### src/rtl/mpf_vtp_port_arbiter.sv
// Round-robin arbiter sharing one VTP translation port among N_REQ clients, with per-client
// outstanding limits and tag-based response routing. Optional counters: MPF_VTP_ARB_STATS_EN.
module mpf_vtp_port_arbiter #(
  parameter int N_REQ           = 2,
  parameter int ADDR_WIDTH      = 48,
  parameter int MAX_OUTSTANDING = 16,
  parameter int TAG_WIDTH       = 3
) (
  input  logic                        clk,
  input  logic                        reset_n,
  input  logic [N_REQ-1:0]            req_valid,
  input  logic [N_REQ*ADDR_WIDTH-1:0] req_addr,
  input  logic [N_REQ-1:0]            req_speculative,
  output logic [N_REQ-1:0]            req_ready,
  output logic [N_REQ-1:0]            rsp_valid,
  output logic [ADDR_WIDTH-1:0]       rsp_addr,
  output logic                        rsp_error,
  output logic                        vtp_req_valid,
  output logic [ADDR_WIDTH-1:0]       vtp_req_addr,
  output logic                        vtp_req_speculative,
  output logic [TAG_WIDTH-1:0]        vtp_req_tag,
  input  logic                        vtp_req_ready,
  input  logic                        vtp_rsp_valid,
  input  logic [TAG_WIDTH-1:0]        vtp_rsp_tag,
  input  logic [ADDR_WIDTH-1:0]       vtp_rsp_addr,
  input  logic                        vtp_rsp_error,
  output logic                        err_bad_tag
`ifdef MPF_VTP_ARB_STATS_EN
  ,
  input  logic                        stats_clear,
  output logic [N_REQ*32-1:0]         stat_grants,
  output logic [31:0]                 stat_stall_cycles
`endif
);

  // Handshake: a request moves when valid && ready on either side; vtp_req_* hold while valid && !ready.
  localparam int CW = $clog2(MAX_OUTSTANDING) + 1;
  localparam int PW = (N_REQ > 1) ? $clog2(N_REQ) : 1;
  localparam logic [CW-1:0] CNT_MAX = CW'(MAX_OUTSTANDING);

  logic [PW-1:0]         ptr_q, ptr_d;
  logic [CW-1:0]         cnt_q [N_REQ];
  logic [CW-1:0]         cnt_d [N_REQ];
  logic                  out_valid_q, out_valid_d;
  logic [ADDR_WIDTH-1:0] out_addr_q, out_addr_d;
  logic                  out_spec_q, out_spec_d;
  logic [TAG_WIDTH-1:0]  out_tag_q, out_tag_d;
  logic [N_REQ-1:0]      rsp_valid_q, rsp_valid_d;
  logic [ADDR_WIDTH-1:0] rsp_addr_q, rsp_addr_d;
  logic                  rsp_error_q, rsp_error_d;
  logic                  bad_q, bad_d;

  logic [N_REQ-1:0] eligible;
  logic [N_REQ-1:0] gnt_oh;
  logic [N_REQ-1:0] rsp_hit;
  logic [PW-1:0]    gnt_idx;
  logic [PW:0]      rr_sum;
  logic             gnt_found, grant, can_load, rsp_good;

  assign can_load = !out_valid_q || vtp_req_ready;

  always_comb begin
    eligible = '0;
    for (int i = 0; i < N_REQ; i++) begin
      eligible[i] = req_valid[i] && (cnt_q[i] < CNT_MAX);
    end
  end

  // Scan eligible requesters starting at the pointer, wrapping modulo N_REQ.
  always_comb begin
    gnt_found = 1'b0;
    gnt_idx   = '0;
    rr_sum    = '0;
    for (int k = 0; k < N_REQ; k++) begin
      rr_sum = {1'b0, ptr_q} + (PW+1)'(k);
      if (rr_sum >= (PW+1)'(N_REQ)) rr_sum = rr_sum - (PW+1)'(N_REQ);
      if (!gnt_found && eligible[rr_sum[PW-1:0]]) begin
        gnt_found = 1'b1;
        gnt_idx   = rr_sum[PW-1:0];
      end
    end
  end

  assign grant = gnt_found && can_load;

  always_comb begin
    gnt_oh = '0;
    for (int i = 0; i < N_REQ; i++) begin
      gnt_oh[i] = grant && (gnt_idx == PW'(i));
    end
  end

  assign req_ready = reset_n ? gnt_oh : '0;

  always_comb begin
    ptr_d = ptr_q;
    if (grant) ptr_d = (gnt_idx == PW'(N_REQ - 1)) ? '0 : gnt_idx + PW'(1);
  end

  always_comb begin
    out_valid_d = out_valid_q;
    out_addr_d  = out_addr_q;
    out_spec_d  = out_spec_q;
    out_tag_d   = out_tag_q;
    if (can_load) begin
      out_valid_d = grant;
      if (grant) begin
        out_addr_d = req_addr[int'(gnt_idx)*ADDR_WIDTH +: ADDR_WIDTH];
        out_spec_d = req_speculative[gnt_idx];
        out_tag_d  = TAG_WIDTH'(gnt_idx);
      end
    end
  end

  // A response is only accepted for an in-range tag whose requester has something outstanding.
  always_comb begin
    rsp_hit = '0;
    for (int i = 0; i < N_REQ; i++) begin
      rsp_hit[i] = vtp_rsp_valid && (vtp_rsp_tag == TAG_WIDTH'(i)) && (cnt_q[i] != '0);
    end
  end

  assign rsp_good = |rsp_hit;

  always_comb begin
    rsp_valid_d = rsp_hit;
    rsp_addr_d  = rsp_good ? vtp_rsp_addr  : rsp_addr_q;
    rsp_error_d = rsp_good ? vtp_rsp_error : rsp_error_q;
    bad_d       = bad_q || (vtp_rsp_valid && !rsp_good);
  end

  always_comb begin
    for (int i = 0; i < N_REQ; i++) begin
      cnt_d[i] = cnt_q[i];
      if (gnt_oh[i] && !rsp_hit[i])      cnt_d[i] = cnt_q[i] + CW'(1);
      else if (!gnt_oh[i] && rsp_hit[i]) cnt_d[i] = cnt_q[i] - CW'(1);
    end
  end

  always_ff @(posedge clk or negedge reset_n) begin
    if (!reset_n) begin
      ptr_q       <= '0;
      out_valid_q <= 1'b0;
      out_addr_q  <= '0;
      out_spec_q  <= 1'b0;
      out_tag_q   <= '0;
      rsp_valid_q <= '0;
      rsp_addr_q  <= '0;
      rsp_error_q <= 1'b0;
      bad_q       <= 1'b0;
      for (int i = 0; i < N_REQ; i++) cnt_q[i] <= '0;
    end else begin
      ptr_q       <= ptr_d;
      out_valid_q <= out_valid_d;
      out_addr_q  <= out_addr_d;
      out_spec_q  <= out_spec_d;
      out_tag_q   <= out_tag_d;
      rsp_valid_q <= rsp_valid_d;
      rsp_addr_q  <= rsp_addr_d;
      rsp_error_q <= rsp_error_d;
      bad_q       <= bad_d;
      for (int i = 0; i < N_REQ; i++) cnt_q[i] <= cnt_d[i];
    end
  end

  assign vtp_req_valid       = out_valid_q;
  assign vtp_req_addr        = out_addr_q;
  assign vtp_req_speculative = out_spec_q;
  assign vtp_req_tag         = out_tag_q;
  assign rsp_valid           = rsp_valid_q;
  assign rsp_addr            = rsp_addr_q;
  assign rsp_error           = rsp_error_q;
  assign err_bad_tag         = bad_q;

`ifdef MPF_VTP_ARB_STATS_EN
  logic [31:0] grants_q [N_REQ];
  logic [31:0] stall_q;

  always_ff @(posedge clk or negedge reset_n) begin
    if (!reset_n) begin
      stall_q <= '0;
      for (int i = 0; i < N_REQ; i++) grants_q[i] <= '0;
    end else if (stats_clear) begin
      stall_q <= '0;
      for (int i = 0; i < N_REQ; i++) grants_q[i] <= '0;
    end else begin
      if (out_valid_q && !vtp_req_ready && (stall_q != '1)) stall_q <= stall_q + 32'd1;
      for (int i = 0; i < N_REQ; i++) begin
        if (gnt_oh[i] && (grants_q[i] != '1)) grants_q[i] <= grants_q[i] + 32'd1;
      end
    end
  end

  always_comb begin
    stat_grants = '0;
    for (int i = 0; i < N_REQ; i++) stat_grants[i*32 +: 32] = grants_q[i];
  end

  assign stat_stall_cycles = stall_q;
`endif

endmodule
### config.mk
export PLATFORM = asap7
export DESIGN_NAME = mpf_vtp_port_arbiter
export DESIGN_NICKNAME = d
export VERILOG_FILES = /design/src/rtl/mpf_vtp_port_arbiter.sv
export SDC_FILE = /design/constraint.sdc
export NUM_CORES = 1
export LEC_CHECK = 0
export ABC_CLOCK_PERIOD_IN_PS = 740
export BUFFER_PORTS_ARGS = -buffer_cell BUFx2_ASAP7_75t_R
export CORE_UTILIZATION = 30
export CORNER = TC
export CTS_BUF_LIST = BUFx8_ASAP7_75t_R
export CTS_CLUSTER_DIAMETER = 25
export CTS_CLUSTER_SIZE = 16
export DETAILED_ROUTE_END_ITERATION = 10
export PLACE_DENSITY = 0.58
export RECOVER_POWER = 25
export SLEW_MARGIN = 20
export SYNTH_ARGS = -nofsm -noshare
export SYNTH_HDL_FRONTEND = slang
export SYNTH_SLANG_ARGS = --single-unit
### constraint.sdc
# times in ps, capacitances in fF
create_clock -name clk -period 740 [get_ports clk]
set_clock_uncertainty 20 [all_clocks]
set_input_delay 37 -clock clk [delete_from_list [all_inputs] [get_ports clk]]
set_output_delay 37 -clock clk [all_outputs]
set_load 1 [all_outputs]
### asap7_excerpts/config.mk
# Some lines of asap7/config.mk
# A value set with ?= is a default, which the design's own settings replace.
export DONT_USE_CELLS          = *x1p*_ASAP7* *xp*_ASAP7*
export DONT_USE_CELLS          += SDF* ICG*
export IO_PLACER_H             ?= M4
export IO_PLACER_V             ?= M5
export MIN_ROUTING_LAYER       ?= M2
export MIN_CLK_ROUTING_LAYER   ?= M4
export MAX_ROUTING_LAYER       ?= M7
### asap7_excerpts/tech.lef
# Some lines of asap7/lef/asap7_tech_1x_201209.lef
LAYER M1
  TYPE ROUTING ;
  DIRECTION VERTICAL ;
  PITCH 0.036 ;
  WIDTH 0.018 ;
END M1
LAYER M2
  TYPE ROUTING ;
  DIRECTION HORIZONTAL ;
  WIDTH 0.018 ;
  PITCH 0.045 0.036 ;
END M2
LAYER M3
  TYPE ROUTING ;
  DIRECTION VERTICAL ;
  PITCH 0.036 ;
  WIDTH 0.018 ;
END M3
LAYER M4
  TYPE ROUTING ;
  DIRECTION HORIZONTAL ;
  PITCH 0.048 ;
  WIDTH 0.024 ;
END M4
LAYER M5
  TYPE ROUTING ;
  DIRECTION VERTICAL ;
  PITCH 0.048 ;
  WIDTH 0.024 ;
END M5
LAYER M6
  TYPE ROUTING ;
  DIRECTION HORIZONTAL ;
  PITCH 0.064 ;
  WIDTH 0.032 ;
END M6
LAYER M7
  TYPE ROUTING ;
  DIRECTION VERTICAL ;
  PITCH 0.064 ;
  WIDTH 0.032 ;
  TYPE ROUTING ;
  DIRECTION VERTICAL ;
END M7
# Some lines of asap7/lef/asap7sc7p5t_28_R_1x_220121a.lef
SITE asap7sc7p5t
  CLASS CORE ;
  SIZE 0.054 BY 0.270 ;
END asap7sc7p5t
### asap7_excerpts/setRC.tcl
# Some lines of asap7/setRC.tcl
# kohm/um and fF/um, for estimates until the routed wires are extracted.
set_layer_rc -layer M2 -resistance 4.62311E-02 -capacitance 1.84542E-01
set_layer_rc -layer M3 -resistance 3.63251E-02 -capacitance 1.53955E-01
set_layer_rc -layer M4 -resistance 2.03083E-02 -capacitance 1.89434E-01
set_layer_rc -layer M5 -resistance 1.93005E-02 -capacitance 1.71593E-01
set_layer_rc -layer M6 -resistance 1.18619E-02 -capacitance 1.76146E-01
set_layer_rc -layer M7 -resistance 1.25311E-02 -capacitance 1.47030E-01
set_wire_rc -signal -resistance 3.23151E-02 -capacitance 1.73323E-01
set_wire_rc -clock -resistance 5.13971E-02 -capacitance 1.44549E-01
### asap7_excerpts/cells.lib
/* Excerpt of the cell library that the flow read, with its values unchanged. It holds, for a
   selection of cell families, the type with the most instances after synthesis of run 1. Some cells
   of the worst setup path after layout of run 1 are included. Delay tables are given for some arcs
   of that path. Where several tables fit an arc's edges, the slowest sets its delay; tables that
   set no delay on this path are left out. Units and nominal conditions, the same in each file, are
   given once. Other cells, attributes and tables are omitted. */
/* asap7/lib/NLDM/asap7sc7p5t_AO_RVT_TT_nldm_211120.lib.gz */
library (asap7sc7p5t_AO_RVT_TT_nldm_211120) {
  delay_model : table_lookup;
  capacitive_load_unit (1,ff);
  leakage_power_unit : "1pW";
  time_unit : "1ps";
  voltage_unit : "1V";
  input_threshold_pct_fall : 50;
  input_threshold_pct_rise : 50;
  nom_temperature : 25;
  nom_voltage : 0.7;
  output_threshold_pct_fall : 50;
  output_threshold_pct_rise : 50;
  slew_lower_threshold_pct_fall : 10;
  slew_lower_threshold_pct_rise : 10;
  slew_upper_threshold_pct_fall : 90;
  slew_upper_threshold_pct_rise : 90;
  operating_conditions (PVT_0P7V_25C) {
    process : 1;
    temperature : 25;
    voltage : 0.7;
  }
  cell (AO21x1_ASAP7_75t_R) {
    area : 0.08748;
    leakage_power () {
      value : 121.333;
    }
    pin (Y) {
      direction : output;
      function : "(A1 * A2) + (B)";
      max_capacitance : 46.08;
    }
    pin (A1) {
      direction : input;
      capacitance : 0.556025;
    }
    pin (A2) {
      direction : input;
      capacitance : 0.57002;
    }
    pin (B) {
      direction : input;
      capacitance : 0.570737;
    }
  }
}
/* asap7/lib/NLDM/asap7sc7p5t_INVBUF_RVT_TT_nldm_220122.lib.gz */
library (asap7sc7p5t_INVBUF_RVT_TT_nldm_211120) {
  cell (INVx1_ASAP7_75t_R) {
    area : 0.04374;
    leakage_power () {
      value : 51.1588;
    }
    pin (Y) {
      direction : output;
      function : "!A";
      max_capacitance : 46.08;
    }
    pin (A) {
      direction : input;
      capacitance : 0.619928;
    }
  }
}
/* asap7/lib/NLDM/asap7sc7p5t_SEQ_RVT_TT_nldm_220123.lib */
library (asap7sc7p5t_SEQ_RVT_TT_nldm_220123) {
  lu_table_template (delay_template_7x7) {
    variable_1 : input_net_transition;
    variable_2 : total_output_net_capacitance;
  }
  cell (DFFASRHQNx1_ASAP7_75t_R) {
    area : 0.37908;
    leakage_power () {
      value : 288.555;
    }
    pin (QN) {
      direction : output;
      function : "IQN";
      max_capacitance : 46.08;
      timing () {
        related_pin : "CLK";
        timing_sense : non_unate;
        timing_type : rising_edge;
        cell_fall (delay_template_7x7) {
          index_1 ("5, 10, 20, 40, 80, 160, 320");
          index_2 ("0.72, 1.44, 2.88, 5.76, 11.52, 23.04, 46.08");
          values ( \
            "52.3163, 58.133, 67.2161, 80.6453, 102.26, 141.037, 216.121", \
            "54.0278, 59.8579, 68.9454, 82.3745, 103.994, 142.767, 217.848", \
            "57.3852, 63.2169, 72.3062, 85.7377, 107.359, 146.133, 221.215", \
            "63.0432, 68.8819, 77.9739, 91.4094, 113.046, 151.79, 226.828", \
            "71.2421, 77.1001, 86.1947, 99.6339, 121.274, 160.028, 235.072", \
            "82.509, 88.3227, 97.4044, 110.844, 132.466, 171.227, 246.26", \
            "97.6352, 103.419, 112.47, 125.896, 147.549, 186.348, 261.403" \
          );
        }
      }
    }
    pin (CLK) {
      direction : input;
      capacitance : 0.462899;
    }
    pin (D) {
      direction : input;
      capacitance : 0.561679;
    }
    pin (RESETN) {
      direction : input;
      capacitance : 0.73979;
    }
    pin (SETN) {
      direction : input;
      capacitance : 1.07945;
    }
    ff (IQN,IQNN) {
      clear : "!SETN";
      clocked_on : "CLK";
      next_state : "!D";
      preset : "!RESETN";
    }
  }
}
/* asap7/lib/NLDM/asap7sc7p5t_SIMPLE_RVT_TT_nldm_211120.lib.gz */
library (asap7sc7p5t_SIMPLE_RVT_TT_nldm_211120) {
  lu_table_template (delay_template_7x7_x1) {
    variable_1 : input_net_transition;
    variable_2 : total_output_net_capacitance;
  }
  cell (XNOR2x1_ASAP7_75t_R) {
    area : 0.17496;
    pin (Y) {
      direction : output;
      function : "(A * B) + (!A * !B)";
      max_capacitance : 46.08;
      timing () {
        related_pin : "B";
        timing_sense : positive_unate;
        timing_type : combinational;
        when : "A";
        cell_rise (delay_template_7x7_x1) {
          index_1 ("5, 10, 20, 40, 80, 160, 320");
          index_2 ("0.72, 1.44, 2.88, 5.76, 11.52, 23.04, 46.08");
          values ( \
            "19.3658, 21.4455, 24.9626, 31.2122, 42.8839, 65.7244, 111.225", \
            "20.511, 22.589, 26.14, 32.3842, 44.0577, 66.9062, 112.406", \
            "22.8288, 24.8575, 28.4191, 34.6626, 46.3444, 69.1634, 114.738", \
            "26.5616, 28.6793, 32.3506, 38.7145, 50.4464, 73.3085, 118.831", \
            "32.2689, 34.4642, 38.1911, 44.6538, 56.5189, 79.5159, 125.016", \
            "40.1021, 42.4455, 46.3233, 52.9193, 64.8515, 87.8972, 133.835", \
            "50.396, 53.0835, 57.3346, 64.2145, 76.3749, 99.424, 145.03" \
          );
        }
      }
    }
    pin (A) {
      direction : input;
      capacitance : 1.51956;
    }
    pin (B) {
      direction : input;
      capacitance : 1.51635;
    }
  }
}
# Cells and area after synthesis of run 1, for the excerpt's cell types
[synth_cells_by_type]
columns = ["cell", "count", "area_um2"]
rows = [
  ["DFFASRHQNx1", 114, 43.215],
  ["INVx1", 113, 4.943],
  ["AO21x1", 54, 4.724],
  ["XNOR2x1", 6, 1.050],
  ["other types (27)", 182, 21.170],
  ["total", 469, 75.102],
]

# Slew, load and delay along the final worst setup path of run 1
# With extracted wires. A load is pins plus wire; the timer also models wire resistance, so a delay can differ from the table's value at that load.
[layout_path_start]
kind = "reg2reg"
launch_clock_arrival_ps = 61.1
[layout_arcs]
columns = ["cell", "arc", "edges", "input_wire_delay_ps", "in_slew_ps", "load_cap_fF", "arc_delay_ps", "out_arrival_ps"]
rows = [
  ["DFFASRHQNx1", "CLK->QN", "rise->fall", 0.0, 15.1, 4.30, 77.1, 138.3],
  ["NAND3x1", "B->Y", "fall->rise", 0.3, 49.4, 2.18, 33.4, 171.9],
  ["AND2x2", "A->Y", "rise->rise", 0.1, 35.5, 41.62, 94.4, 266.5],
  ["AND2x2", "B->Y", "rise->rise", 1.4, 209.2, 1.52, 48.3, 316.2],
  ["FAx1", "CI->CON", "rise->fall", 0.1, 17.5, 2.93, 31.1, 347.4],
  ["INVx1", "A->Y", "fall->rise", 0.1, 56.2, 0.59, 16.8, 364.3],
  ["AND4x1", "C->Y", "rise->rise", 0.0, 18.6, 0.54, 30.7, 395.0],
  ["AO32x1", "B1->Y", "rise->rise", 0.0, 13.5, 1.55, 29.9, 425.0],
  ["XNOR2x1", "B->Y", "rise->rise", 0.1, 21.0, 0.79, 23.2, 448.2],
]
[layout_capture]
arrival_time_ps = 448.3
required_ps = 760.7
slack_ps = 312.4

==> impl_table.tex, run 1 <==
\begin{tabular}{lr}
\hline
Metric & Value \\
\hline
\multicolumn{2}{l}{\textbf{STA}} \\
Endpoints failing hold & 0 \\
TNS Setup & 0 ps \\
Unrepaired setup endpoints after global routing & false \\
Number of max-slew violations in the final report & 0 \\
Final period demand of the worst path & 428 ps \\
Slew margin rel. & 0.176 \\
Final period util & 0.578 \\
Peak Freq & 2340 MHz \\
Transition time of the tightest slew-check pin & 264 ps \\
Tightest hold margin & 1.57 ps \\
Setup violations, final & 0 \\
\multicolumn{2}{l}{\textbf{Clocking}} \\
Cells resized by post-CTS repair & 0 \\
H-tree levels & 4 \\
Clock-pin slew on the worst setup and hold paths & 15 ps \\
CTS tree & done \\
Clk sinks & 114 \\
Buffer levels on the longest clock path & 2 \\
Clock root buffer & BUFx8\_ASAP7\_75t\_R \\
Worst skew pair latency & 62 ps \\
Number of buffers inserted during clock tree synthesis & 17 \\
\multicolumn{2}{l}{\textbf{Setup path}} \\
R2r setup slk & 312 ps \\
Startpoint type of the worst setup path & flop \\
Startpoint of the worst-slack reg-to-reg timing path & ptr\_q \\
Critical path's largest stage delay & 94 ps \\
Critical path arrival & 448 ps \\
CP Class & reg -> reg \\
Cells traversed along the worst timing path & NAND3x1 > AND2x2 > AND2x2 > FAx1 > INVx1 > AND4x1 > AO32x1 > XNOR2x1 \\
Number of cells on the worst reg-to-reg path & 8 \\
Library cell contributing the largest single delay on the critical path & AND2x2\_ASAP7\_75t\_R \\
Element type at the critical path end & flop \\
Most used cell, CP & AND2x2\_ASAP7\_75t\_R \\
Reg-to-Reg End & cnt\_q[4] \\
Data required time at the worst endpoint & 761 ps \\
Top cell family by delay on the critical path & simple AND/OR/NAND/NOR gates \\
Biggest fanout along the worst timing path & 56 \\
Bufs and invs on worst path & 1 \\
\multicolumn{2}{l}{\textbf{Detailed routing}} \\
Length of routed wiring on M2 & 762 um \\
Length of routed M3 wiring & 957 um \\
Number of remaining DRC errors & 0 \\
First-iteration detailed-routing DRC count & 188 \\
M4 wire len & 304 um \\
Final WL & 2140 um \\
Routed len/inst & 1.69 um \\
Vias per inst & 5.81 \\
Remaining number of nets flagged by the antenna check after routing & 0 \\
DR vias & 7332 \\
First-pass detailed-route iteration total & 4 \\
\multicolumn{2}{l}{\textbf{Synthesis}} \\
Cell types occupying the most area after synthesis & DFFASRHQNx1\_ASAP7\_75t\_R, AO222x2\_ASAP7\_75t\_R, INVx1\_ASAP7\_75t\_R \\
Count of synthesis-stage warnings from yosys & 1 \\
Number of instances in the synthesized netlist & 469 \\
Compound-cell area share of the yosys netlist & 0.200 \\
Post-synthesis adder-cell area fraction & 0.00544 \\
Syn Std Cell Area & 75.1 um2 \\
Top-area cell type share of the netlist area & 0.575 \\
Post-synth ARST share & 1.00 \\
XOR/XNOR Fraction of Synth Area & 0.0225 \\
Register bit total from synthesis & 114 \\
Mean Syn Cell Area & 0.160 um2 \\
Main combinational cell family by area after synthesis & compound AO/OA/AOI/OAI gates \\
Library cell with the largest summed area after synthesis & DFFASRHQNx1\_ASAP7\_75t\_R \\
Number of different library cells in the post-synthesis netlist & 31 \\
Share of synthesized cell area in and, or, nand and nor gates & 0.0947 \\
Top flip-flop cell by instance count after synthesis & DFFASRHQNx1\_ASAP7\_75t\_R \\
Post-synthesis sequential area ratio & 0.575 \\
\multicolumn{2}{l}{\textbf{Global routing}} \\
Global routing usage summed across all routing layers & 0.0780 \\
GR peak layer & M2 \\
Number of global-route vias before repair & 6596 \\
Global routing usage on M4 & 0.0467 \\
Wire length of the first global-routing pass & 3230 um \\
GR Util M3 & 0.140 \\
M2 usage & 0.175 \\
Largest net degree at the start of global routing & 100 \\
Gr ovfl total & 0 \\
\multicolumn{2}{l}{\textbf{Floorplan}} \\
Core Footprint & 247 um2 \\
Initial cell density of the core & 0.304 \\
I/O pins & 263 \\
Die area & 318 um2 \\
Site Rows & 58 \\
Horizontal die dimension & 17.8 um \\
Die Span Y & 17.8 um \\
\multicolumn{2}{l}{\textbf{Power}} \\
Pwr dens & 6010 nW/um2 \\
Peak supply drop & 1.65 mV \\
Fraction of power consumed by combinational cells & 0.418 \\
Flop pwr share & 0.359 \\
Switch share & 0.318 \\
Leakage power & 88.6 nW \\
Cell-internal power & 0.518 mW \\
Final total power & 0.759 mW \\
Part of the total power dissipated in the clock network & 0.223 \\
Switching pwr & 0.241 mW \\
\multicolumn{2}{l}{\textbf{Hold path}} \\
Tightest Hold Check Type & in -> reg \\
Min-Delay Endpoint & rsp\_valid[0] \\
Startpoint of the most critical hold path & vtp\_rsp\_tag[1] \\
Hold path cells & 3 \\
\multicolumn{2}{l}{\textbf{Finish}} \\
Antenna cells & 0 \\
Layout cell share with drive strength beyond 1 & 0.576 \\
Layout area overhead & 68.3\% \\
Final Util & 0.512 \\
Most common cell after layout, fill and taps aside & BUFx2\_ASAP7\_75t\_R \\
Final cell count without fillers & 1263 \\
Highest-count cells in the layout ignoring fill and taps & BUFx2\_ASAP7\_75t\_R, DFFASRHQNx1\_ASAP7\_75t\_R, TIEHIx1\_ASAP7\_75t\_R \\
Count of nets after finishing & 1293 \\
\multicolumn{2}{l}{\textbf{Run status}} \\
Run status & complete, no violations \\
\multicolumn{2}{l}{\textbf{Place}} \\
Count of input and output buffers & 260 \\
Half-perimeter wire length after placement & 1410 um \\
Weighted congestion reported at the end of routability-driven placement & 0.541 \\
Inst Count DP & 933 \\
\multicolumn{2}{l}{\textbf{Run}} \\
Max capacitance violation total & 0 \\
\hline
\end{tabular}
## cells by family after synthesis
| logic type | count (synthesis) |
|---|---|
| other | 2 |
| buffers and inverters | 146 |
| AND/OR/NAND/NOR | 78 |
| AO/OA/AOI/OAI | 117 |
| XOR/XNOR | 10 |
| adder cells (fa/ha/maj) | 2 |
| flip-flops | 114 |
## worst max-delay path by stage
stage / start / to / slack [ps] / cells past startpoint
after floorplan: cnt_q[4] / cnt_q[4] / 349 / 10
after CTS: ptr_q / cnt_q[4] / 303 / 8
final: ptr_q / cnt_q[4] / 312 / 8
after global placement: cnt_q[4] / cnt_q[4] / 302 / 8
after detailed placement: ptr_q / cnt_q[4] / 301 / 8
after global routing: cnt_q[4] / cnt_q[2] / 296 / 7
## power by group through the flow
stage | registers (mW) | clock network [mW] | logic, mW
after detailed placement | 0.276 | 0 | 0.250
after CTS | 0.273 | 0.173 | 0.293
after global routing | 0.276 | 0.178 | 0.333
after global placement | 0.276 | 0 | 0.250
after floorplan | 0.273 | 0 | 0.165
final | 0.273 | 0.169 | 0.317
## registers in the layout, summed over array words and instances, names as in the netlist
signal / cells
rsp_addr: 48
vtp_req_addr: 48
cnt_q: 10
rsp_valid: 2
err_bad_tag: 1
ptr_q: 1
rsp_error: 1
vtp_req_speculative: 1
vtp_req_tag: 1
vtp_req_valid: 1
## repair_timing
action | 4_1_cts | 5_1_grt
setup buffers | 0 | 0
endpoints found under the hold margin | 107 | 51
hold buffers | 195 | 104
## worst min-delay path, delay by kind of cell
kind	cells	cell delay, ps
buffers and inverters	2	29
and+or+nand+nor	1	29
## metal layers
layer,up-vias,part of all wire
M3,601,0.45
M2,3816,0.36
M6,0,0
M1,2770,-
M4,145,0.14
M5,0,0.054
M7,-,0
## cell type report
cell class	count	area, um2
Clock buffer	18	3.15
Sequential cell	114	43.2
Inverter	115	5.06
Fill cell	1245	121
Timing Repair Buffer	564	41.2
Tap cell	116	3.38
Tie cell	116	5.07
Clock inverter	13	1.06
Multi-Input combinational cell	207	24.2
## per-stage QoR
step                      worst slack (ps)  cell area (um2)
after floorplan                        349             80.1
after global placement                 302              100
after detailed placement               301              100
after CTS                              303              119
after global routing                   296              126
final                                  312              126
## cells in the mapped netlist (2+ instances only)
master and n:
DFFASRHQNx1_ASAP7_75t_R 114, INVx1_ASAP7_75t_R 113, AO21x1_ASAP7_75t_R 54, NOR2x1_ASAP7_75t_R 53, AO222x2_ASAP7_75t_R 49, BUFx2_ASAP7_75t_R 22
AND2x2_ASAP7_75t_R 7, AND3x1_ASAP7_75t_R 6, BUFx3_ASAP7_75t_R 6, XNOR2x1_ASAP7_75t_R 6, XNOR2x2_ASAP7_75t_R 4, AO32x1_ASAP7_75t_R 3
NAND2x1_ASAP7_75t_R 3, OAI21x1_ASAP7_75t_R 3, AND4x1_ASAP7_75t_R 2, AND5x1_ASAP7_75t_R 2, AO22x1_ASAP7_75t_R 2, BUFx6f_ASAP7_75t_R 2
FAx1_ASAP7_75t_R 2, INVx2_ASAP7_75t_R 2, OA211x2_ASAP7_75t_R 2, OA21x2_ASAP7_75t_R 2, OR5x1_ASAP7_75t_R 2
Note: power is estimated with default switching activity, not from simulation.
==> run 2, diff against run 1 <==
--- a/config.mk
+++ b/config.mk
@@ -5,7 +5,7 @@
 export SDC_FILE = /design/constraint.sdc
 export NUM_CORES = 1
 export LEC_CHECK = 0
-export ABC_CLOCK_PERIOD_IN_PS = 740
+export ABC_CLOCK_PERIOD_IN_PS = 408
 export BUFFER_PORTS_ARGS = -buffer_cell BUFx2_ASAP7_75t_R
 export CORE_UTILIZATION = 30
 export CORNER = TC
==> constraint.sdc (replaced) <==
# times in ps, capacitances in fF
create_clock -name clk -period 408 [get_ports clk]
set_clock_uncertainty 20 [all_clocks]
set_input_delay 20.4 -clock clk [delete_from_list [all_inputs] [get_ports clk]]
set_output_delay 20.4 -clock clk [all_outputs]
set_load 1 [all_outputs]
==> run 2 against run 1 <==
Net effect: first-iteration DRC count grew 57%; clock power up 85%; setup slack worse by 280 ps; sequential share of layout area fell by 2.3 points; cell count up 8.9%; wire length is 7.8% higher; design area increased by 7.2%; clock-buffer cell count is 1 lower; critical endpoint is now rsp_addr[9]; worst hold slack improved by 0.82 ps.
==> impl_table.tex, run 2 (synthesized netlist as in run 1, its figures left out) <==
\begin{tabular}{lr}
\hline
Metric & Value \\
\hline
\multicolumn{2}{l}{\textbf{Global routing}} \\
Global routing usage summed across all routing layers & 0.0783 (+0.000371) \\
Wire length of the first global-routing pass & 3250 um (+0.84\%) \\
Gr ovfl total & 0 (unchanged) \\
Largest net degree at the start of global routing & 100 (unchanged) \\
Number of global-route vias before repair & 6673 (+1.2\%) \\
\multicolumn{2}{l}{\textbf{Setup path}} \\
Startpoint type of the worst setup path & flop \\
Top cell family by delay on the critical path & simple AND/OR/NAND/NOR gates \\
Element type at the critical path end & flop \\
Cells traversed along the worst timing path & AND5x1 > AND2x2 > AOI211x1 > BUFx24 > NOR2x1 > AO21x1 > BUFx2 \\
Bufs and invs on worst path & 2 (+1) \\
Data required time at the worst endpoint & 432 ps (-329 ps) \\
CP Class & reg -> reg \\
Critical path arrival & 403 ps (-45 ps) \\
Library cell contributing the largest single delay on the critical path & DFFASRHQNx1\_ASAP7\_75t\_R \\
Critical path's largest stage delay & 73 ps (-22 ps) \\
Biggest fanout along the worst timing path & 99 (+77\%) \\
\multicolumn{2}{l}{\textbf{Clocking}} \\
Buffer levels on the longest clock path & 2 (unchanged) \\
Clock-pin slew on the worst setup and hold paths & 16 ps (about the same) \\
Cells resized by post-CTS repair & 0 (unchanged) \\
Post-CTS setup buffer count & 0 (unchanged) \\
Number of buffers inserted during clock tree synthesis & 17 (unchanged) \\
Cts-stage hold buffer count & 196 (+0.51\%) \\
Clk sinks & 114 (unchanged) \\
H-tree levels & 4 (unchanged) \\
Worst skew pair latency & 61 ps (about the same) \\
CTS tree & done \\
Clock root buffer & BUFx8\_ASAP7\_75t\_R \\
\multicolumn{2}{l}{\textbf{Detailed routing}} \\
Remaining number of nets flagged by the antenna check after routing & 0 (unchanged) \\
Vias per inst & 5.66 (-2.5\%) \\
Final WL & 2310 um (+7.8\%) \\
First-iteration detailed-routing DRC count & 295 (+57\%) \\
DR vias & 7779 (+6.1\%) \\
First-pass detailed-route iteration total & 4 (unchanged) \\
Number of remaining DRC errors & 0 (unchanged) \\
Routed len/inst & 1.68 um (-0.98\%) \\
\multicolumn{2}{l}{\textbf{Run}} \\
Max capacitance violation total & 0 (unchanged) \\
\multicolumn{2}{l}{\textbf{STA}} \\
Final period demand of the worst path & 379 ps (-48.7 ps) \\
Number of max-slew violations in the final report & 0 (unchanged) \\
Unrepaired setup endpoints after global routing & false \\
Final period util & 0.929 (+0.351) \\
Transition time of the tightest slew-check pin & 281 ps (+17.0 ps) \\
Slew margin rel. & 0.123 (-0.0533) \\
TNS Setup & 0 ps (unchanged) \\
Endpoints failing hold & 0 (unchanged) \\
Peak Freq & 2640 MHz (+13\%) \\
Setup violations, final & 0 (unchanged) \\
\multicolumn{2}{l}{\textbf{Place}} \\
Weighted congestion reported at the end of routability-driven placement & 0.542 (+0.18\%) \\
Placed Instance Area & 101 um2 (+1.1\%) \\
Count of input and output buffers & 260 (unchanged) \\
Inst Count DP & 940 (+0.75\%) \\
Half-perimeter wire length after placement & 1390 um (-0.82\%) \\
\multicolumn{2}{l}{\textbf{Finish}} \\
Sequential cell area & 43.2 um2 (unchanged) \\
Highest-count cells in the layout ignoring fill and taps & BUFx2\_ASAP7\_75t\_R, DFFASRHQNx1\_ASAP7\_75t\_R, TIEHIx1\_ASAP7\_75t\_R \\
Layout area overhead & 80.4\% \\
Layout cell share with drive strength beyond 1 & 0.614 (+0.0377) \\
Non-Filler Cell Area, Final & 135 um2 (+7.2\%) \\
Multi-input logic area & 24.2 um2 (unchanged) \\
Final Util & 0.549 (+0.0368) \\
Final cell count without fillers & 1375 (+8.9\%) \\
Fillers & 1210 (-2.8\%) \\
Antenna cells & 0 (unchanged) \\
Count of nets after finishing & 1404 (+8.6\%) \\
Most common cell after layout, fill and taps aside & BUFx2\_ASAP7\_75t\_R \\
\multicolumn{2}{l}{\textbf{Power}} \\
Pwr dens & 10600 nW/um2 (+77\%) \\
Peak supply drop & 2.93 mV (+78\%) \\
Leakage power & 98.2 nW (+11\%) \\
\multicolumn{2}{l}{\textbf{Hold path}} \\
Tightest Hold Check Type & in -> reg \\
\multicolumn{2}{l}{\textbf{Floorplan}} \\
Initial cell density of the core & 0.304 (unchanged) \\
Die area & 318 um2 (unchanged) \\
Die Span Y & 17.8 um (unchanged) \\
Core Footprint & 247 um2 (unchanged) \\
Horizontal die dimension & 17.8 um (unchanged) \\
I/O pins & 263 (unchanged) \\
Site Rows & 58 (unchanged) \\
\multicolumn{2}{l}{\textbf{Run status}} \\
Run status & complete, no violations \\
\hline
\end{tabular}
## run 2: layout make-up
class                           instances  area share
Timing Repair Buffer                  675       0.368
Multi-Input combinational cell        207       0.179
Tap cell                              116      0.0250
Sequential cell                       114       0.319
Clock buffer                           17      0.0220
Tie cell                              116      0.0375
Clock inverter                         15      0.0128
Inverter                              115      0.0373
## run 2: power breakdown
part	internal [mW]	switching (mW)
combinational	0.381	0.258
clock	0.159	0.153
sequential	0.433	0.0527
total	0.972	0.464
## run 2: worst paths after layout
| kind | slack (ps) | to | from | cells after the start |
|---|---|---|---|---|
| min | 2 | vtp_req_addr[27] | req_addr[75] | 4 |
| max in group asynchronous | 235 | vtp_req_addr[10] | reset_n | 5 |
| max reg2reg | 29 | rsp_addr[9] | cnt_q[7] | 7 |
| min reg2reg | 35 | err_bad_tag | err_bad_tag | 1 |
| max | 29 | rsp_addr[9] | cnt_q[7] | 7 |
| min in group asynchronous | 30 | rsp_addr[5] | reset_n | 5 |
## run 2: metal layers
layer | track usage | vias to the layer above | wire length [um]
M1 | - | 2993 | -
M2 | 0.173 | 4046 | 799
M3 | 0.139 | 597 | 1070
M4 | 0.0456 | 143 | 318
M5 | 0.0325 | 0 | 120
M6 | 0 | 0 | 0
M7 | 0 | - | 0
## run 2: worst min-delay path, delay by kind of cell
family	cells	cell delay, ps
AO/OA/AOI/OAI	1	27
buffers and inverters	3	51
## run 2: metrics by stage
| stage | power, mW | setup slack (ps) | hold slack [ps] |
|---|---|---|---|
| 2_1_floorplan | 0.794 | 17.3 | -20.8 |
| 6_report | 1.44 | 29.1 | 2.39 |
| 3_3_place_gp | 0.966 | 46.6 | 20.7 |
| 4_1_cts | 1.35 | 41.7 | -38.3 |
| 3_5_place_dp | 0.967 | 47.1 | 19.4 |
| 5_1_grt | 1.49 | 34.8 | -0.323 |
==> run 3, diff against run 2 <==
--- a/config.mk
+++ b/config.mk
@@ -15,6 +15,7 @@
 export DETAILED_ROUTE_END_ITERATION = 10
 export PLACE_DENSITY = 0.58
 export RECOVER_POWER = 25
+export SETUP_SLACK_MARGIN = 40.0
 export SLEW_MARGIN = 20
 export SYNTH_ARGS = -nofsm -noshare
 export SYNTH_HDL_FRONTEND = slang
==> run 3 against run 2 <==
Net effect: die area did not move; combinational power rose by 2%; maximum frequency rose by 1.7%; wire length rose by 4.2%; register-to-register slack improved by 6 ps; sequential power barely moved; first-iteration DRC count fell by 33%; design area rose by 0.56%.
==> impl_table.tex, run 3 (synthesized netlist as in run 1, its figures left out) <==
\begin{tabular}{lr}
\hline
Metric & Value \\
\hline
\multicolumn{2}{l}{\textbf{Finish}} \\
Layout cell share with drive strength beyond 1 & 0.617 (+0.00304) \\
Final cell count without fillers & 1385 (+0.73\%) \\
Antenna cells & 0 (unchanged) \\
Non-Filler Cell Area, Final & 136 um2 (+0.56\%) \\
Most common cell after layout, fill and taps aside & BUFx2\_ASAP7\_75t\_R \\
Final Util & 0.552 (+0.00307) \\
Layout area overhead & 81.4\% \\
Count of nets after finishing & 1414 (+0.71\%) \\
Highest-count cells in the layout ignoring fill and taps & BUFx2\_ASAP7\_75t\_R, DFFASRHQNx1\_ASAP7\_75t\_R, TIEHIx1\_ASAP7\_75t\_R \\
Fillers & 1201 (-0.74\%) \\
\multicolumn{2}{l}{\textbf{Setup path}} \\
CP Class & reg -> reg \\
Critical path arrival & 396 ps (-7 ps) \\
Startpoint of the worst-slack reg-to-reg timing path & cnt\_q[7] \\
Startpoint type of the worst setup path & flop \\
R2r setup slk & 36 ps (+6 ps) \\
Data required time at the worst endpoint & 432 ps (about the same) \\
Element type at the critical path end & flop \\
Worst setup path endpoint & rsp\_addr[12] \\
Reg-to-Reg End & rsp\_addr[12] \\
Setup crit start & cnt\_q[7] \\
Biggest fanout along the worst timing path & 99 (unchanged) \\
Number of cells on the worst reg-to-reg path & 7 (unchanged) \\
\multicolumn{2}{l}{\textbf{Floorplan}} \\
I/O pins & 263 (unchanged) \\
Initial cell density of the core & 0.304 (unchanged) \\
Core Footprint & 247 um2 (unchanged) \\
Horizontal die dimension & 17.8 um (unchanged) \\
Die area & 318 um2 (unchanged) \\
Die Span Y & 17.8 um (unchanged) \\
Site Rows & 58 (unchanged) \\
\multicolumn{2}{l}{\textbf{Hold path}} \\
Tightest Hold Check Type & in -> reg \\
\multicolumn{2}{l}{\textbf{Place}} \\
Placed Instance Area & 101 um2 (-0.43\%) \\
Half-perimeter wire length after placement & 1430 um (+2.5\%) \\
Inst Count DP & 939 (-0.11\%) \\
Pre-CTS setup slack & 38.9 ps (-8.21 ps) \\
Weighted congestion reported at the end of routability-driven placement & 0.558 (+2.9\%) \\
Count of input and output buffers & 260 (unchanged) \\
\multicolumn{2}{l}{\textbf{Clocking}} \\
Clock-pin slew on the worst setup and hold paths & 16 ps (about the same) \\
Buffer levels on the longest clock path & 2 (unchanged) \\
Worst skew pair latency & 62 ps (about the same) \\
CTS tree & done \\
Clk sinks & 114 (unchanged) \\
Clock root buffer & BUFx8\_ASAP7\_75t\_R \\
H-tree levels & 4 (unchanged) \\
Number of buffers inserted during clock tree synthesis & 17 (unchanged) \\
\multicolumn{2}{l}{\textbf{Run}} \\
Max capacitance violation total & 0 (unchanged) \\
\multicolumn{2}{l}{\textbf{STA}} \\
Transition time of the tightest slew-check pin & 236 ps (-44.5 ps) \\
Slew margin rel. & 0.262 (+0.139) \\
Endpoints failing hold & 0 (unchanged) \\
TNS Setup & 0 ps (unchanged) \\
Unrepaired setup endpoints after global routing & true \\
Final period demand of the worst path & 372 ps (-6.39 ps) \\
Min setup slack post-route & 35.5 ps (+6.39 ps) \\
Setup violations, final & 0 (unchanged) \\
Final period util & 0.913 (-0.0157) \\
Peak Freq & 2680 MHz (+1.7\%) \\
Tightest hold margin & 2.21 ps (-0.178 ps) \\
Number of max-slew violations in the final report & 0 (unchanged) \\
\multicolumn{2}{l}{\textbf{Power}} \\
Leakage power & 98.9 nW (+0.73\%) \\
Peak supply drop & 3.22 mV (+9.9\%) \\
Final total power & 1.46 mW (+1.7\%) \\
Pwr dens & 10700 nW/um2 (+1.1\%) \\
\multicolumn{2}{l}{\textbf{Global routing}} \\
Largest net degree at the start of global routing & 100 (unchanged) \\
Number of global-route vias before repair & 6486 (-2.8\%) \\
Wire length of the first global-routing pass & 3300 um (+1.4\%) \\
Gr ovfl total & 0 (unchanged) \\
Global routing usage summed across all routing layers & 0.0797 (+0.00140) \\
\multicolumn{2}{l}{\textbf{Detailed routing}} \\
Routed len/inst & 1.74 um (+3.5\%) \\
Length of routed wiring on M2 & 818 um (+2.4\%) \\
Remaining number of nets flagged by the antenna check after routing & 0 (unchanged) \\
First-iteration detailed-routing DRC count & 198 (-33\%) \\
Length of routed M3 wiring & 1110 um (+4.2\%) \\
M4 wire len & 363 um (+14\%) \\
Number of remaining DRC errors & 0 (unchanged) \\
Final WL & 2400 um (+4.2\%) \\
DR vias & 7867 (+1.1\%) \\
Vias per inst & 5.68 (+0.40\%) \\
First-pass detailed-route iteration total & 4 (unchanged) \\
\multicolumn{2}{l}{\textbf{Run status}} \\
Run status & complete, no violations \\
\hline
\end{tabular}
## run 3: cell types whose count changed in the layout (fill, tap and decap cells not counted), moves of 2 or more
| cell | delta |
|---|---|
| INVx2_ASAP7_75t_R | -3 |
| BUFx2_ASAP7_75t_R | +3 |
| INVx3_ASAP7_75t_R | +2 |
| BUFx3_ASAP7_75t_R | +8 |
## run 3: worst min-delay path by stage
stage	startpoint	end	slack (ps)	cells past startpoint
after floorplan	reset_n	cnt_q[0]	-21	0
after global placement	reset_n	rsp_addr[41]	5	1
after detailed placement	reset_n	rsp_addr[41]	4	1
after CTS	req_addr[29]	vtp_req_addr[29]	-39	2
after global routing	req_addr[89]	vtp_req_addr[41]	-0.09	4
final	req_valid[1]	vtp_req_valid	2	4
## run 3: where the power goes
group	internal [mW]	switching, mW	leakage (nW)
Combinational	0.388	0.265	73.9
Sequential	0.433	0.0515	19.2
Clock	0.167	0.156	5.81
Total	0.987	0.473	98.9
## run 3: area by class of cell
class | count | area (um2) | share of cell area
clock buffers | 18 | 3.15 | 0.0231
clock inverters | 14 | 1.69 | 0.0124
inverters | 115 | 5.06 | 0.0371
multi-input cells | 207 | 24.3 | 0.178
flip-flops and latches | 114 | 43.2 | 0.317
well taps | 116 | 3.38 | 0.0248
tie cells | 116 | 5.07 | 0.0372
repair buffers | 685 | 50.4 | 0.370
## run 3: repair_timing
item | 4_1_cts | 5_1_grt
setup endpoints to repair | 3 | 23
gates resized for setup | 5 | 0
gates cloned | 0 | 0
pin swaps | 1 | 0
endpoints found under the hold margin | 115 | 54
hold buffers | 196 | 210
setup buffers | 0 | 8
## run 3: worst max-delay path: stages, from the launching register on
cell and delay [ps]:
DFFASRHQNx1_ASAP7_75t_R 72, AND5x1_ASAP7_75t_R 49, AND2x2_ASAP7_75t_R 24, AOI211x1_ASAP7_75t_R 11
BUFx10_ASAP7_75t_R 37, NOR2x1_ASAP7_75t_R 28, AO21x1_ASAP7_75t_R 23, BUFx2_ASAP7_75t_R 20
## run 3: layer usage
| layer | global-route usage | share of wire | vias up |
|---|---|---|---|
| M4 | 0.0539 | 0.15 | 131 |
| M1 | - | - | 3015 |
| M6 | 0 | 0 | 0 |
| M5 | 0.0263 | 0.045 | 0 |
| M7 | 0 | 0 | - |
| M2 | 0.181 | 0.34 | 4083 |
| M3 | 0.138 | 0.46 | 638 |
